## config.mk

```make
export PLATFORM = asap7
export DESIGN_NAME = vga_timing_gen
export DESIGN_NICKNAME = d
export VERILOG_FILES = /design/src/rtl/vga_pkg.sv /design/src/rtl/vga_axis_counter.sv /design/src/rtl/vga_timing_gen.sv
export SDC_FILE = /design/constraint.sdc
export NUM_CORES = 1
export LEC_CHECK = 0
export ABC_AREA = 1
export BUFFER_PORTS_ARGS = -buffer_cell BUFx2_ASAP7_75t_R
export CAP_MARGIN = 20
export CORE_AREA = 1 1 12.1 10.1
export CORNER = BC
export CTS_CLUSTER_SIZE = 12
export DETAILED_ROUTE_END_ITERATION = 10
export DIE_AREA = 0 0 13.1 11.1
export PLACE_DENSITY_LB_ADDON = 0.08
export SLEW_MARGIN = 20
export SYNTH_ARGS = -nofsm -noshare
export SYNTH_HDL_FRONTEND = slang
export SYNTH_SLANG_ARGS = --single-unit
```

## constraint.sdc

```tcl
# times in ps, capacitances in fF
create_clock -name clk -period 310 [get_ports clk]
set_input_delay 62 -clock clk [delete_from_list [all_inputs] [get_ports clk]]
set_output_delay 62 -clock clk [all_outputs]
set_load 2 [all_outputs]
```

## src/rtl/vga_pkg.sv

```systemverilog
// Shared definitions for the VGA timing generator: mode encodings, default
// 640x480@60 timing and width helpers.
`timescale 1ns/1ps
package vga_pkg;

    typedef logic [1:0] mode_t;

    localparam mode_t MODE_EXT   = 2'd0;
    localparam mode_t MODE_SOLID = 2'd1;
    localparam mode_t MODE_CHECK = 2'd2;
    localparam mode_t MODE_BARS  = 2'd3;

    localparam int DEF_CLK_DIV  = 4;
    localparam int DEF_H_ACTIVE = 640;
    localparam int DEF_H_FP     = 16;
    localparam int DEF_H_SYNC   = 96;
    localparam int DEF_H_BP     = 48;
    localparam int DEF_V_ACTIVE = 480;
    localparam int DEF_V_FP     = 10;
    localparam int DEF_V_SYNC   = 2;
    localparam int DEF_V_BP     = 33;

    localparam int PIX_COORD_W   = 10;
    localparam int PIX_COORD_MAX = 1 << PIX_COORD_W;

    function automatic int rgb_width(input int r_w, input int g_w, input int b_w);
        return r_w + g_w + b_w;
    endfunction

    // Never returns 0 so a degenerate axis still gets a 1-bit counter.
    function automatic int cnt_width(input int total);
        return (total > 1) ? $clog2(total) : 1;
    endfunction

endpackage

```

## src/rtl/vga_axis_counter.sv

```systemverilog
// One timing axis (horizontal or vertical): wrapping counter with active,
// sync-window and last-count decodes. Region order: active, FP, sync, BP.
`timescale 1ns/1ps
module vga_axis_counter
    import vga_pkg::*;
#(
    parameter int ACTIVE = DEF_H_ACTIVE,
    parameter int FP     = DEF_H_FP,
    parameter int SYNC   = DEF_H_SYNC,
    parameter int BP     = DEF_H_BP,
    localparam int TOTAL = ACTIVE + FP + SYNC + BP,
    localparam int CW    = cnt_width(TOTAL)
)(
    input  logic          clk,
    input  logic          rst_n,
    input  logic          en,
    output logic [CW-1:0] count,
    output logic          active,
    output logic          sync,
    output logic          last
);

    localparam int SYNC_START = ACTIVE + FP;
    localparam int SYNC_END   = ACTIVE + FP + SYNC;

    logic [CW-1:0] count_reg;
    logic [31:0]   count_ext;

    always_ff @(posedge clk or negedge rst_n) begin
        if (!rst_n) begin
            count_reg <= '0;
        end else if (en) begin
            count_reg <= last ? '0 : count_reg + CW'(1);
        end
    end

    // Decode in 32 bits so a boundary equal to 2**CW cannot alias to zero.
    assign count_ext = 32'(count_reg);
    assign count     = count_reg;
    assign last      = (count_ext == 32'(TOTAL - 1));
    assign active    = (count_ext < 32'(ACTIVE));
    assign sync      = (count_ext >= 32'(SYNC_START)) && (count_ext < 32'(SYNC_END));

endmodule

```

## src/rtl/vga_timing_gen.sv

```systemverilog
// Parametrised VGA timing generator with pixel-request interface, built-in
// test patterns and a two-stage registered output pipeline.
`timescale 1ns/1ps
module vga_timing_gen
    import vga_pkg::*;
#(
    parameter int CLK_DIV  = DEF_CLK_DIV,
    parameter int H_ACTIVE = DEF_H_ACTIVE,
    parameter int H_FP     = DEF_H_FP,
    parameter int H_SYNC   = DEF_H_SYNC,
    parameter int H_BP     = DEF_H_BP,
    parameter int V_ACTIVE = DEF_V_ACTIVE,
    parameter int V_FP     = DEF_V_FP,
    parameter int V_SYNC   = DEF_V_SYNC,
    parameter int V_BP     = DEF_V_BP,
    parameter bit HS_POL   = 1'b0,
    parameter bit VS_POL   = 1'b0,
    parameter int R_W      = 3,
    parameter int G_W      = 3,
    parameter int B_W      = 2,
    parameter int CHK_LOG2 = 5,
    parameter int BAR_LOG2 = 7,
    localparam int RGB_W   = rgb_width(R_W, G_W, B_W)
)(
    input  logic                   clk,
    input  logic                   rst_n,
    input  logic [1:0]             mode,
    input  logic [RGB_W-1:0]       fg_color,
    input  logic [RGB_W-1:0]       pix_data,
    output logic                   pix_req,
    output logic [PIX_COORD_W-1:0] pix_x,
    output logic [PIX_COORD_W-1:0] pix_y,
    output logic                   frame_start,
    output logic [R_W-1:0]         vga_red,
    output logic [G_W-1:0]         vga_green,
    output logic [B_W-1:0]         vga_blue,
    output logic                   h_sync,
    output logic                   v_sync,
    output logic                   de
);

    localparam int H_TOTAL = H_ACTIVE + H_FP + H_SYNC + H_BP;
    localparam int V_TOTAL = V_ACTIVE + V_FP + V_SYNC + V_BP;
    localparam int HCW     = cnt_width(H_TOTAL);
    localparam int VCW     = cnt_width(V_TOTAL);
    localparam int DIV_W   = cnt_width(CLK_DIV);

    generate
        if (CLK_DIV < 1) begin : g_bad_div
            $error("vga_timing_gen: CLK_DIV must be >= 1");
        end
        if (H_ACTIVE > PIX_COORD_MAX || V_ACTIVE > PIX_COORD_MAX) begin : g_bad_active
            $error("vga_timing_gen: active area exceeds 10-bit pixel coordinates");
        end
        if (CHK_LOG2 > PIX_COORD_W - 1 || BAR_LOG2 + 2 > PIX_COORD_W - 1) begin : g_bad_pattern
            $error("vga_timing_gen: pattern size exceeds pixel coordinate range");
        end
    endgenerate

    // ---------------- stage 0: divider and counters ----------------
    logic [DIV_W-1:0] div_cnt_reg;
    logic             tick;
    logic [HCW-1:0]   h_cnt;
    logic [VCW-1:0]   v_cnt;
    logic             h_active, v_active, h_in_sync, v_in_sync;
    logic             h_last, v_last_unused;
    logic             active;

    // Gated by rst_n so pix_req/frame_start stay low in reset even when CLK_DIV=1.
    assign tick = rst_n && (div_cnt_reg == DIV_W'(CLK_DIV - 1));

    always_ff @(posedge clk or negedge rst_n) begin
        if (!rst_n) begin
            div_cnt_reg <= '0;
        end else begin
            div_cnt_reg <= tick ? '0 : div_cnt_reg + DIV_W'(1);
        end
    end

    vga_axis_counter #(
        .ACTIVE (H_ACTIVE),
        .FP     (H_FP),
        .SYNC   (H_SYNC),
        .BP     (H_BP)
    ) u_h_axis (
        .clk    (clk),
        .rst_n  (rst_n),
        .en     (tick),
        .count  (h_cnt),
        .active (h_active),
        .sync   (h_in_sync),
        .last   (h_last)
    );

    vga_axis_counter #(
        .ACTIVE (V_ACTIVE),
        .FP     (V_FP),
        .SYNC   (V_SYNC),
        .BP     (V_BP)
    ) u_v_axis (
        .clk    (clk),
        .rst_n  (rst_n),
        .en     (tick && h_last),
        .count  (v_cnt),
        .active (v_active),
        .sync   (v_in_sync),
        .last   (v_last_unused)
    );

    assign active      = h_active && v_active;
    assign pix_req     = tick && active;
    assign pix_x       = PIX_COORD_W'(h_cnt);
    assign pix_y       = PIX_COORD_W'(v_cnt);
    assign frame_start = tick && (h_cnt == '0) && (v_cnt == '0);

    // ---------------- stage 1: capture ----------------
    logic  s1_tick_reg, s1_active_reg, s1_hs_reg, s1_vs_reg;
    logic  s1_chk_reg;
    logic  [2:0] s1_bar_idx_reg;
    mode_t mode_reg;

    always_ff @(posedge clk or negedge rst_n) begin
        if (!rst_n) begin
            s1_tick_reg    <= 1'b0;
            s1_active_reg  <= 1'b0;
            s1_hs_reg      <= 1'b0;
            s1_vs_reg      <= 1'b0;
            s1_chk_reg     <= 1'b0;
            s1_bar_idx_reg <= 3'd0;
            mode_reg       <= MODE_EXT;
        end else begin
            s1_tick_reg    <= tick;
            s1_active_reg  <= active;
            s1_hs_reg      <= h_in_sync;
            s1_vs_reg      <= v_in_sync;
            s1_chk_reg     <= pix_x[CHK_LOG2] ^ pix_y[CHK_LOG2];
            s1_bar_idx_reg <= pix_x[BAR_LOG2+2:BAR_LOG2];
            // Mode only changes at the frame boundary to avoid tearing.
            if (frame_start) begin
                mode_reg <= mode;
            end
        end
    end

    // ---------------- stage 2: colour select and pins ----------------
    logic [RGB_W-1:0] bar_color;
    logic [RGB_W-1:0] color_next;
    logic [RGB_W-1:0] color_reg;
    logic             de_reg, hs_reg, vs_reg;

    // Each bit of the packed {B,G,R} word follows the bar-index bit of its channel.
    genvar gi;
    generate
        for (gi = 0; gi < RGB_W; gi++) begin : g_bar
            localparam int CH = (gi < R_W) ? 0 : ((gi < R_W + G_W) ? 1 : 2);
            assign bar_color[gi] = s1_bar_idx_reg[CH];
        end
    endgenerate

    always_comb begin
        color_next = '0;
        if (s1_active_reg) begin
            case (mode_reg)
                MODE_EXT:   color_next = pix_data;
                MODE_SOLID: color_next = fg_color;
                MODE_CHECK: color_next = s1_chk_reg ? fg_color : '0;
                MODE_BARS:  color_next = bar_color;
                default:    color_next = '0;
            endcase
        end
    end

    always_ff @(posedge clk or negedge rst_n) begin
        if (!rst_n) begin
            color_reg <= '0;
            de_reg    <= 1'b0;
            hs_reg    <= ~HS_POL;
            vs_reg    <= ~VS_POL;
        end else if (s1_tick_reg) begin
            color_reg <= color_next;
            de_reg    <= s1_active_reg;
            hs_reg    <= s1_hs_reg ? HS_POL : ~HS_POL;
            vs_reg    <= s1_vs_reg ? VS_POL : ~VS_POL;
        end
    end

    assign vga_red   = color_reg[R_W-1:0];
    assign vga_green = color_reg[R_W +: G_W];
    assign vga_blue  = color_reg[R_W+G_W +: B_W];
    assign h_sync    = hs_reg;
    assign v_sync    = vs_reg;
    assign de        = de_reg;

endmodule

```

=== Word-level counts from Yosys, hierarchy flattened ===
Cells that the tools add are included.

* Multiply operators: 0
* Reductions and logical operators: 11
* Add/sub/neg operators: 3
* Order comparisons: 6
* Shifts and indexed selects: 0
* Bitwise logic cells: 1
* Div/mod/pow operators: 0
* Mux-type cells: 8
* Equality and inequality tests: 6

{| class="wikitable"
|+ Operators with widths
! cell !! number
|-
| one-hot mux 8 bit (4 select lines) || 1
|-
| adder 10 x 1 -> 10 bit (second input constant) || 2
|-
| == test 10 bit (second input constant) || 2
|-
| logical NOT 10 bit || 2
|-
| < comparator 10 bit (second input constant) || 2
|-
| < comparator 10 x 9 -> 1 bit (second input constant) || 2
|-
| two-way mux 10 bit || 2
|-
| two-way mux 8 bit || 2
|-
| greater-or-equal comparator 10 bit (second input constant) || 1
|-
| greater-or-equal comparator 10 x 9 -> 1 bit (second input constant) || 1
|-
| logical AND 1 bit || 8
|-
| == test 2 bit (second input constant) || 3
|-
| adder 2 x 1 -> 2 bit (second input constant) || 1
|-
| == test 2 x 1 -> 1 bit (second input constant) || 1
|-
| logical NOT 2 bit || 1
|-
| two-way mux 1 bit || 2
|-
| two-way mux 2 bit || 1
|-
| bitwise XOR 1 bit || 1
|}

* Output and inout port bits: 33
* Input port bits: 20
* Memories: 0
* Memory bits (writable): 0
* Bits in registers: 43
* Bits in read-only memories: 0
* Latch bits: 0
* Logic and storage cells: 49

=== Longest topological paths before layout ===
Gate-level depths: netlist (run 1).

* Word-level depth: 4
* Gate-level depth with buffers: 7
* Mapped depth without buffers: 7

=== Hierarchy ===
A second synthesis (run 1) with hierarchy kept.

* Cells, all modules: 264
* Area, all modules: 37.164 µm²

{| class="wikitable"
|+ By module, submodules not included
! module !! times used !! cells an instance !! area each (µm²) !! sequential area each (µm²)
|-
| vga_timing_gen || 1 || 132 || 17.788 || 8.719
|-
| vga_axis_counter (u_v_axis) || 1 || 69 || 10.323 || 3.791
|-
| vga_axis_counter (u_h_axis) || 1 || 63 || 9.054 || 3.791
|}

=== Worst setup path after synthesis (run 1) ===
No wires, ideal clock.

* Path kind: input port to output port
* Start point: input port rst_n
* End point: output port frame_start
* Path slack: 111.6 ps
* Buffers on the path: 1
* Arrival: 136.4 ps
* Cell stages on the path: 4
* Required time: 248.0 ps
* Cells stage by stage: AND2x2 -> BUFx6f -> NAND3x1 -> NOR2x1

* Longest elaborated chain between the ends: 3

{| class="wikitable"
|+ RTL lines
! element !! RTL line !! source
|-
| start: declaration || vga_timing_gen.sv:26 || <nowiki>input logic rst_n,</nowiki>
|-
| logical AND 1 bit || vga_timing_gen.sv:70 || <nowiki>assign tick = rst_n && (div_cnt_reg == DIV_W'(CLK_DIV - 1));</nowiki>
|-
| named net tick || vga_timing_gen.sv:62 || <nowiki>logic tick;</nowiki>
|-
| logical AND 1 bit (2 in a row) || vga_timing_gen.sv:114 || <nowiki>assign frame_start = tick && (h_cnt == '0) && (v_cnt == '0);</nowiki>
|-
| end: declaration || vga_timing_gen.sv:33 || <nowiki>output logic frame_start,</nowiki>
|}

The timed path passes the listed nets, and every way through them passes these cells.

=== Final worst setup path (run 1) ===
* Start point: register div_cnt_reg[0]
* End point: output port frame_start

* Longest elaborated chain between the ends: 4

{| class="wikitable"
|+ RTL lines
! element !! RTL line !! source
|-
| start: declaration || vga_timing_gen.sv:61 || <nowiki>logic [DIV_W-1:0] div_cnt_reg;</nowiki>
|-
| start signal: assignment || vga_timing_gen.sv:76 || <nowiki>div_cnt_reg <= tick ? '0 : div_cnt_reg + DIV_W'(1);</nowiki>
|-
| == test 2 bit || vga_timing_gen.sv:70 ||
|-
| logical AND 1 bit || vga_timing_gen.sv:70 ||
|-
| logical AND 1 bit (2 in a row) || vga_timing_gen.sv:114 ||
|}

No other way between the ends.

==> metrics.md, run 1 <==
| Metric | Value |
|---|---|
| Maxcap violations | `0` |
| Grt peak-use layer | `M2` |
| Top Ports | `between 50 and 60` |
| Final Non-Filler Cells | `approximately 420` |
| RSZ-0062 raised after global routing | `no` |
| Area contributors post-synth | `DFFASRHQNx1, OAI21x1, NAND2x1` |
| Element type at the critical path end | `output port` |
| R2r endpoint | `u_v_axis.count[2]` |
| FF-to-FF setup slack | `107 ps` |
| Vias in the first global route | `between 2000 and 2500` |
| Worst Tran Pin Value | `~120 ps` |
| Distinct cells, synth | `30` |
| Post-CTS Setup Inserts | `0` |
| Worst Hold Class | `in2reg` |
| Arrival time at the worst endpoint | `around 210 ps` |
| Minimum clock period | `~270 ps` |
| Synth Cell Area | `38.71 um^2` |
| Diodes inserted | `0` |
| Leading area contributor after synthesis | `DFFASRHQNx1` |
| Final Util | `46.78%` |
| Hold Crit Start | `pix_data[1]` |
| Vias per cell | `6.057` |
| Layout Nets | `roughly 380` |
| Final period utilization | `~87%` |
| Vias | `2568` |
| Power per cell area | `around 13000 nW/um^2` |
| Relative slew slack | `63.44%` |
| CTS resizes | `0` |
| Worst-path clk slew | `about 19 ps` |
| Clock Latency Late Sink | `approximately 43 ps` |
| Place WS | `roughly 75 ps` |
| Fillcell total | `592` |
| Total track usage | `6.518%` |
| CTS buffer count | `5` |
| Placed cell count | `416` |
| Fin. max-slew vios | `0` |
| Most used cell, CP | `NOR2x1` |
| Drt wl/cell | `between 1.5 and 2 um` |
| Synth-to-Final Area Change | `19.21%` |
| Leak | `about 23 nW` |
| Max Freq | `roughly 3700 MHz` |
| Synth top area share | `42.11%` |
| Core Region | `98.63 um^2` |
| Largest net degree at the start of global routing | `between 40 and 50` |
| M2 Use GR | `16.78%` |
| Die W | `about 13 um` |
| CP max FO | `12` |
| Status | `finished, final reports clean` |
| M3 usage | `between 10% and 20%` |
| VDD IR max | `roughly 4 mV` |
| Post-route setup slack | `~40 ps` |
| Avg Inst Size Synth | `0.1466 um^2` |
| DRT antenna net count | `0` |
| Most instantiated cells after synthesis | `DFFASRHQNx1, INVx1, NAND2x1` |
| CTS max path bufs | `2` |
| Clock root cell | `BUFx4` |
| Layout cell share with drive strength beyond 1 | `between 20% and 30%` |
| # rows | `33` |
| Crit start category | `flop` |
| Largest delay contributor family on the critical path | `simple AND/OR/NAND/NOR gates` |
| Cells after Synth | `264` |
| Die height | `approximately 11 um` |
| Slowest CP cell | `DFFASRHQNx1` |
| Drt first-iter violations | `41` |
| DP Wirelength | `between 500 and 600 um` |
| Final hold vios | `0` |
| Hold endpoint | `color_reg[1]` |
| Flops & latches, synth | `43` |
| Initial Utilization | `between 30% and 40%` |
| WL final | `around 750 um` |
| Worst setup path class | `reg2out` |
| Hold path depth | `3` |
| Drt first pass iters | `2` |
| CP Data Required Time | `between 200 and 250 ps` |
| Ys async rst share | `100.0%` |
| CTS Hold Bufs | `0` |
| Setup TNS | `0 ps` |
| Ys flop type | `DFFASRHQNx1` |
| Crit path buffers/inverters | `1` |
| Count of final setup violators | `0` |
| Post-synthesis sequential area ratio | `a little over two fifths` |
| First-pass GRT wire length | `roughly 1.2 mm` |
| Placer congestion estimate | `a little over 0.5` |
| CP peak stage delay | `between 50 and 60 ps` |
| Most frequent cell after synthesis | `DFFASRHQNx1` |
| Worst flop-to-flop path startpoint | `div_cnt_reg[0]` |
| CTS tree | `built` |
| Critical path cell sequence | `NOR2x1 > AND2x2 > NAND3x1 > NOR2x1 > BUFx2` |
| Die footprint | `between 100 and 150 um^2` |
| FF-to-FF path depth | `5` |
| Gr ovfl total | `0` |
| Clk_skew | `2.509 ps` |
| M4 usage | `under 10%` |
| Port Buf Inserts | `52` |
| H-Tree Depth | `2` |
| DRC | `0` |
| Ys Warns | `1` |
| Clock sinks | `43` |
[cells by family after synthesis]
logic type      Yosys count  synth area share [%]
compound gates           61                 18.15
xor+xnor                 10                 4.143
buf+inv                  52                 8.173
flops                    43                 42.11
other cells               1                0.1130
simple gates             97                 27.31
[power breakdown]
group | switching [mW] | internal (mW)
Sequential | 0.0465 | 0.218
Combinational | 0.118 | 0.0985
Clock | 0.0713 | 0.0666
Total | 0.236 | 0.383
[worst max-delay path by stage]
stage	to	from	depth (start not counted)	slack (ps)
floorplan	frame_start	rst_n	4	112
global placement	frame_start	rst_n	5	77
detailed placement	frame_start	rst_n	5	75
CTS	frame_start	div_cnt_reg[0]	5	38
global route	frame_start	div_cnt_reg[0]	5	30
finish	frame_start	div_cnt_reg[0]	5	40
[per-layer routing]
layer  wire length, um  part of all wire [%]
M6                   0                     0
M5                  23                   3.1
M4                  53                   7.1
M2                 342                    46
M3                 331                    44
M7                   0                     0
[metrics by stage]
| stage | instance area (um^2) | hold WS (ps) | total power, mW |
|---|---|---|---|
| after floorplan | 40.55 | 35.08 | 0.4323 |
| after global routing | 46.15 | 30.58 | 0.6421 |
| after CTS | 46.15 | 31.01 | 0.6241 |
| final | 46.15 | 31.85 | 0.6189 |
| after detailed placement | 45.24 | 37.27 | 0.4887 |
| after global placement | 45.24 | 36.76 | 0.4886 |
[cell type report]
type	count	area, um^2	area share, %
flip-flops and latches	43	16.30	35.32
clock buffers	7	0.8165	1.769
tie cells	43	1.881	4.076
well taps	66	1.925	4.171
multi-input cells	168	19.20	41.61
clock inverters	1	0.08748	0.1896
repair buffers	53	3.878	8.404
inverters	43	2.056	4.455
[worst min-delay path, delay by kind of cell]
kind,cells,cell delay (ps)
buffers and inverters,1,11
AO/OA/AOI/OAI,2,15
[placed cells by master (no fill, tap or decap)]
cell type	netlist	final
BUFx2	2	53
DFFASRHQNx1	43	43
TIEHIx1	1	43
INVx1	35	35
NAND2x1	27	27
OAI21x1	25	25
NOR2x1	19	19
AOI21x1	13	13
AO21x1	12	12
AND2x2	10	10
XOR2x2	10	10
OAI22x1	8	8
NAND3x1	7	7
AND4x1	7	7
AND3x1	6	6
NOR3x1	6	6
INVx2	5	5
NOR2x2	5	5
NAND2x2	5	5
BUFx4	0	5
INVx4	1	2
INVx3	2	2
AND3x4	2	2
OA21x2	2	2
OR3x1	1	1
AOI211x1	1	1
OR4x1	1	1
NAND3x2	1	1
BUFx12	0	1
BUFx3	3	1
(Power assumes the default switching activity.)
==> inputs of run 2 (changes only) <==
==> constraint.sdc (replaced) <==
# times in ps, capacitances in fF
create_clock -name clk -period 270 [get_ports clk]
set_input_delay 54 -clock clk [delete_from_list [all_inputs] [get_ports clk]]
set_output_delay 54 -clock clk [all_outputs]
set_load 2 [all_outputs]
==> run 2 against run 1 <==
Cell area increased by 0.16%. Sequential share of layout area decreased by 0.056 points. Global-route usage hardly changed. Cell count grew 0.24%. Highest routed layer unchanged.
==> metrics.md, run 2 (synthesis gave the netlist of run 1 again) <==
| Metric | Value |
|---|---|
| Status | `finished, final reports clean` |
| Hold_ws | `23.87 ps (-7.977 ps)` |
| R2r endpoint | `u_v_axis.count[7]` |
| Layout cell share with drive strength beyond 1 | `29.25% (+0.20 points)` |
| Worst flop-to-flop path startpoint | `u_h_axis.count[3]` |
| Hold endpoint | `color_reg[3]` |
| WL M3 | `331 um (unchanged)` |
| Relative slew slack | `66.68% (+3.2 points)` |
| Worst-path clk slew | `19 ps (about the same)` |
| Clock Latency Late Sink | `43 ps (about the same)` |
| Largest net degree at the start of global routing | `45 (unchanged)` |
| Vias in the first global route | `2359 (-3.7%)` |
| M2 WL | `349 um (+2.0%)` |
| DP Wirelength | `589.2 um (-0.22%)` |
| Power per cell area | `15350 nW/um^2 (+14%)` |
| Vias | `2563 (-0.19%)` |
| CTS resizes | `0 (unchanged)` |
| CTS buffer count | `5 (unchanged)` |
| Gate power share | `35.2% (+0.2 points)` |
| CTS max path bufs | `2 (unchanged)` |
| Critical path cell sequence | `INVx2 > OR3x1 > AND4x1 > AND2x2 > BUFx2` |
| # rows | `33 (unchanged)` |
| Core Region | `98.63 um^2 (unchanged)` |
| Share of power burned in the clock network | `21.9% (-0.4 points)` |
| Fillcell total | `557 (-5.9%)` |
| Synth-to-Final Area Change | `19.40%` |
| Crit start category | `flop` |
| Maxcap violations | `0 (unchanged)` |
| Final total power | `709.4 uW (+15%)` |
| Final hold vios | `0 (unchanged)` |
| Port Buf Inserts | `52 (unchanged)` |
| CP max FO | `6 (-6)` |
| Stages on worst setup path | `5 (unchanged)` |
| Drt first pass iters | `3 (+1)` |
| CTS tree | `built` |
| Diodes inserted | `0 (unchanged)` |
| Sw Ratio | `37.69% (-0.45 points)` |
| Total track usage | `6.509% (-0.0089 points)` |
| VDD IR max | `5.031 mV (+26%)` |
| Sequential power share | `42.9% (+0.2 points)` |
| Die height | `11.10 um (unchanged)` |
| Element type at the critical path end | `output port` |
| Clock sinks | `43 (unchanged)` |
| CP Data Required Time | `216 ps (-32 ps)` |
| Initial Utilization | `39.25% (unchanged)` |
| Final period utilization | `95.24%` |
| Arrival time at the worst endpoint | `203 ps (-5 ps)` |
| Crit path buffers/inverters | `2 (+1)` |
| Largest delay contributor family on the critical path | `flip-flops` |
| Clk_skew | `2.702 ps (+0.1929 ps)` |
| Worst Tran Pin Value | `106.6 ps (-10.36 ps)` |
| Worst Hold Class | `in2reg` |
| First-pass GRT wire length | `1.197 mm (-1.3%)` |
| Hold Crit Start | `fg_color[3]` |
| Hold path depth | `3 (unchanged)` |
| P_sw | `267.4 uW (+13%)` |
| Post-CTS Setup Inserts | `0 (unchanged)` |
| Drt wl/cell | `1.774 um (+0.16%)` |
| DRT antenna net count | `0 (unchanged)` |
| Worst setup path class | `reg2out` |
| Gr ovfl total | `0 (unchanged)` |
| Top Ports | `53 (unchanged)` |
| Vias per cell | `6.031 (-0.43%)` |
| WL final | `754 um (+0.40%)` |
| Clock root cell | `BUFx4` |
| DR WL M4 | `54 um (+1.9%)` |
| Placer congestion estimate | `0.5330 (+2.9%)` |
| Leak | `22.91 nW (+0.36%)` |
| Drt first-iter violations | `53 (+29%)` |
| RSZ-0062 raised after global routing | `no` |
| Die W | `13.10 um (unchanged)` |
| Max Freq | `approximately 3900 MHz` |
| FF-to-FF path depth | `5 (unchanged)` |
| Minimum clock period | `257.2 ps` |
| FF-to-FF setup slack | `68 ps (-40 ps)` |
| Final Util | `46.86% (+0.074 points)` |
| DRC | `0 (unchanged)` |
| Slowest CP cell | `DFFASRHQNx1` |
| H-Tree Depth | `2 (unchanged)` |
| Fin. max-slew vios | `0 (unchanged)` |
| Count of final setup violators | `0 (unchanged)` |
| Cell Int Power | `442.0 uW (+15%)` |
| CTS Hold Bufs | `0 (unchanged)` |
| CP peak stage delay | `65 ps (+15 ps)` |
| Commonest non-fill, non-tap cells in the layout | `BUFx2, DFFASRHQNx1, TIEHIx1` |
| Setup TNS | `0 ps (unchanged)` |
| Die footprint | `145.4 um^2 (unchanged)` |
| Commonest non-fill, non-tap cell in the layout | `BUFx2` |
| Layout Nets | `378 (+0.27%)` |
## run 2: cell count changes in the layout (fill, tap and decap cells not counted), sizes merged
cell / change
INV: -1
BUF: +2
## run 2: area by class of cell
class                   count  area, um^2  area share (%)
multi-input cells         168       19.20           41.55
flip-flops and latches     43       16.30           35.27
repair buffers             54       3.966           8.580
inverters                  43       2.056           4.448
well taps                  66       1.925           4.164
tie cells                  43       1.881           4.069
clock buffers               8      0.8894           1.924
## run 2: tightest hold or removal path: cells and delay by family
family,cells,cell delay (ps)
compound gates,2,14
buf+inv,1,11
## run 2: power groups by stage
stage	Combinational [mW]	Sequential [mW]	Clock, mW
3_5_place_dp	0.252	0.310	0
4_1_cts	0.253	0.304	0.160
5_1_grt	0.263	0.307	0.165
2_1_floorplan	0.203	0.293	0
6_report	0.250	0.304	0.156
3_3_place_gp	0.253	0.309	0
## run 2: stage by stage
stage | setup WS, ps | cell area [um^2] | instances
floorplan | 79.68 | 40.55 | 306
global placement | 60.31 | 45.33 | 417
detailed placement | 58.96 | 45.33 | 417
CTS | 10.95 | 46.22 | 425
global route | 6.352 | 46.22 | 425
finish | 12.85 | 46.22 | 425
## run 2: layer usage
layer / global-route usage (%) / share of wire (%) / vias up
M1: - / - / 991
M2: 16.89 / 46 / 1439
M3: 11.54 / 44 / 101
M4: 2.275 / 7.2 / 32
M5: 1.398 / 2.5 / 0
M6: 0 / 0 / 0
M7: 0 / 0 / -
## run 2: how the worst max path moves through the flow
stage / endpoint / slack (ps) / from
2_1_floorplan: frame_start / 80 / u_h_axis.count[5]
3_3_place_gp: pix_req / 60 / u_h_axis.count[8]
6_report: pix_req / 13 / u_h_axis.count[8]
4_1_cts: frame_start / 11 / u_h_axis.count[5]
5_1_grt: frame_start / 6 / u_h_axis.count[5]
3_5_place_dp: frame_start / 59 / u_h_axis.count[5]
==> inputs of run 3 (changes only) <==
--- a/config.mk
+++ b/config.mk
@@ -7,7 +7,7 @@
 export LEC_CHECK = 0
 export ABC_AREA = 1
 export BUFFER_PORTS_ARGS = -buffer_cell BUFx2_ASAP7_75t_R
-export CAP_MARGIN = 20
+export CAP_MARGIN = 5
 export CORE_AREA = 1 1 12.1 10.1
 export CORNER = BC
 export CTS_CLUSTER_SIZE = 12
==> constraint.sdc (replaced) <==
# times in ps, capacitances in fF
create_clock -name clk -period 330 [get_ports clk]
set_input_delay 66 -clock clk [delete_from_list [all_inputs] [get_ports clk]]
set_output_delay 66 -clock clk [all_outputs]
set_load 2 [all_outputs]
==> run 3 against run 2 <==
Sequential cell count unchanged. Setup slack better by 45 ps. Routed wire length shrank 1.2%. First-iteration DRC count decreased by 21%. Core utilization hardly changed. Register-to-register slack improved by 61 ps. Clock power fell by 15%. Total power down 18%. Count of clock-buffer cells in the layout shrank 1. Sequential power decreased by 18%. Critical endpoint is now frame_start. Highest routed layer unchanged.
==> metrics.md, run 3 (synthesis gave the netlist of run 1 again) <==
| Metric | Value |
|---|---|
| Status | `finished, final reports clean` |
| Crit path buffers/inverters | `1 (-1)` |
| Diodes inserted | `0 (unchanged)` |
| Commonest non-fill, non-tap cell in the layout | `BUFx2` |
| Slowest CP cell | `DFFASRHQNx1` |
| Max Freq | `between 3000 and 4000 MHz` |
| Sw Ratio | `37.95% (+0.26 points)` |
| CP peak stage delay | `51 ps (-15 ps)` |
| Worst Tran Pin Value | `115.4 ps (+8.824 ps)` |
| First-pass GRT wire length | `1.202 mm (+0.42%)` |
| # rows | `33 (unchanged)` |
| Core Region | `98.63 um^2 (unchanged)` |
| Gr ovfl total | `0 (unchanged)` |
| Cell Int Power | `362.5 uW (-18%)` |
| Setup TNS | `0 ps (unchanged)` |
| M2 WL | `337 um (-3.4%)` |
| Drt wl/cell | `1.757 um (-0.96%)` |
| Die W | `13.10 um (unchanged)` |
| Largest delay contributor family on the critical path | `simple AND/OR/NAND/NOR gates` |
| DR WL M4 | `56 um (+3.7%)` |
| Clock sinks | `43 (unchanged)` |
| Gate power share | `34.9% (-0.3 points)` |
| Synth-to-Final Area Change | `19.32% (about the same)` |
| Sequential power share | `42.5% (-0.4 points)` |
| Die footprint | `145.4 um^2 (unchanged)` |
| Placer congestion estimate | `0.5174 (-2.9%)` |
| Leak | `22.86 nW (-0.22%)` |
| Most used cell, CP | `NOR2x1` |
| CP Data Required Time | `264 ps (+48 ps)` |
| Clock root cell | `BUFx4` |
| Worst-path clk slew | `19 ps (about the same)` |
| Final hold vios | `0 (unchanged)` |
| Element type at the critical path end | `output port` |
| Arrival time at the worst endpoint | `207 ps (+3 ps)` |
| CTS Hold Bufs | `0 (unchanged)` |
| Power per cell area | `12650 nW/um^2 (-18%)` |
| CTS max path bufs | `2 (unchanged)` |
| Vias in the first global route | `2385 (+1.1%)` |
| Final total power | `584.3 uW (-18%)` |
| CTS buffer count | `5 (unchanged)` |
| Die height | `11.10 um (unchanged)` |
| Final period utilization | `82.59%` |
| DP Area | `45.24 um^2 (-0.19%)` |
| Count of final setup violators | `0 (unchanged)` |
| Share of power burned in the clock network | `22.6% (+0.7 points)` |
| Post-route cell area | `46.19 um^2 (about the same)` |
| Clock Latency Late Sink | `43 ps (about the same)` |
| DRC | `0 (unchanged)` |
| Worst setup path class | `reg2out` |
| Hold_ws | `35.54 ps (+11.67 ps)` |
| Relative slew slack | `63.92% (-2.8 points)` |
| Largest net degree at the start of global routing | `45 (unchanged)` |
| DRT antenna net count | `0 (unchanged)` |
| CTS tree | `built` |
| Worst Hold Class | `in2reg` |
| Commonest non-fill, non-tap cells in the layout | `BUFx2, DFFASRHQNx1, TIEHIx1` |
| Drt first-iter violations | `42 (-21%)` |
| DP Wirelength | `588 um (-0.20%)` |
| Post-CTS Setup Inserts | `0 (unchanged)` |
| Layout cell share with drive strength beyond 1 | `29.05% (-0.20 points)` |
| Total track usage | `6.463% (-0.046 points)` |
| Vias | `2533 (-1.2%)` |
| WL M3 | `327 um (-1.2%)` |
| P_sw | `221.8 uW (-17%)` |
| Top Ports | `53 (unchanged)` |
| Crit start category | `flop` |
| Layout Nets | `377 (-0.26%)` |
| Minimum clock period | `about 270 ps` |
| Fin. max-slew vios | `0 (unchanged)` |
| Critical path cell sequence | `NOR2x1 > AND2x2 > NAND3x1 > NOR2x1 > BUFx2` |
| Port Buf Inserts | `52 (unchanged)` |
| CTS resizes | `0 (unchanged)` |
| H-Tree Depth | `2 (unchanged)` |
| Placed cell count | `416 (-0.24%)` |
| Initial Utilization | `39.25% (unchanged)` |
| Drt first pass iters | `2 (-1)` |
| WL final | `745 um (-1.2%)` |
| RSZ-0062 raised after global routing | `no` |
| Maxcap violations | `0 (unchanged)` |
| Clk_skew | `2.360 ps (-0.3419 ps)` |
| CP max FO | `12 (+6)` |
| VDD IR max | `3.669 mV (-27%)` |
| Vias per cell | `5.974 (-0.94%)` |
| Fillcell total | `556 (-0.18%)` |
| Final Non-Filler Cells | `424 (-0.24%)` |
==> run 3: changes by cell type in the layout (fill, tap and decap cells not counted) <==
| cell | delta |
|---|---|
| BUFx12 | -1 |
| BUFx2 | -2 |
| BUFx3 | -1 |
| BUFx8 | +2 |
| INVx4 | +1 |
==> run 3: tightest hold or removal path: cells and delay by family <==
family,cells,cell delay [ps]
AOI/OAI and AO/OA,2,15
buffers and inverters,1,11
==> run 3: per-layer routing <==
layer	part of all wire [%]	global-route usage, %	vias up
M1	-	-	989
M2	45	16.45	1408
M3	44	11.52	104
M4	7.5	2.275	32
M5	3.1	1.626	0
M6	0	0	0
M7	0	0	-
==> run 3: through the flow <==
step                      util (%)  setup slack, ps
final                        46.83            57.44
after global routing         46.83            48.48
after CTS                    46.83            55.79
after detailed placement     45.87            87.92
after global placement       45.87            89.20
after floorplan                  -            123.6
==> run 3: path summary, 6_finish.rpt <==
kind | startpoint | endpoint | slack [ps] | cells after the start
setup / recovery | div_cnt_reg[0] | frame_start | 57 | 5
hold / removal | fg_color[3] | color_reg[3] | 36 | 3
setup reg to reg | u_h_axis.count[3] | u_v_axis.count[3] | 129 | 5
hold reg to reg | div_cnt_reg[0] | div_cnt_reg[0] | 36 | 0
max in group asynchronous | rst_n | h_sync | 228 | 2
min in group asynchronous | rst_n | u_v_axis.count[2] | 44 | 2
==> run 3: cell type report <==
type / instances / area, um^2 / share of cell area [%]
sequential: 43 / 16.30 / 35.29
inverter: 43 / 2.056 / 4.451
multi-input combinational: 168 / 19.20 / 41.57
tap: 66 / 1.925 / 4.167
clock buffer: 7 / 0.8602 / 1.862
clock inverter: 1 / 0.08748 / 0.1894
tie: 43 / 1.881 / 4.072
timing repair buffer: 53 / 3.878 / 8.396
==> run 3: power by group through the flow <==
| stage | Clock [mW] | Sequential (mW) | Combinational, mW |
|---|---|---|---|
| after floorplan | 0 | 0.240 | 0.166 |
| after CTS | 0.136 | 0.249 | 0.207 |
| final | 0.132 | 0.248 | 0.204 |
| after detailed placement | 0 | 0.254 | 0.206 |
| after global placement | 0 | 0.253 | 0.206 |
| after global routing | 0.141 | 0.251 | 0.214 |
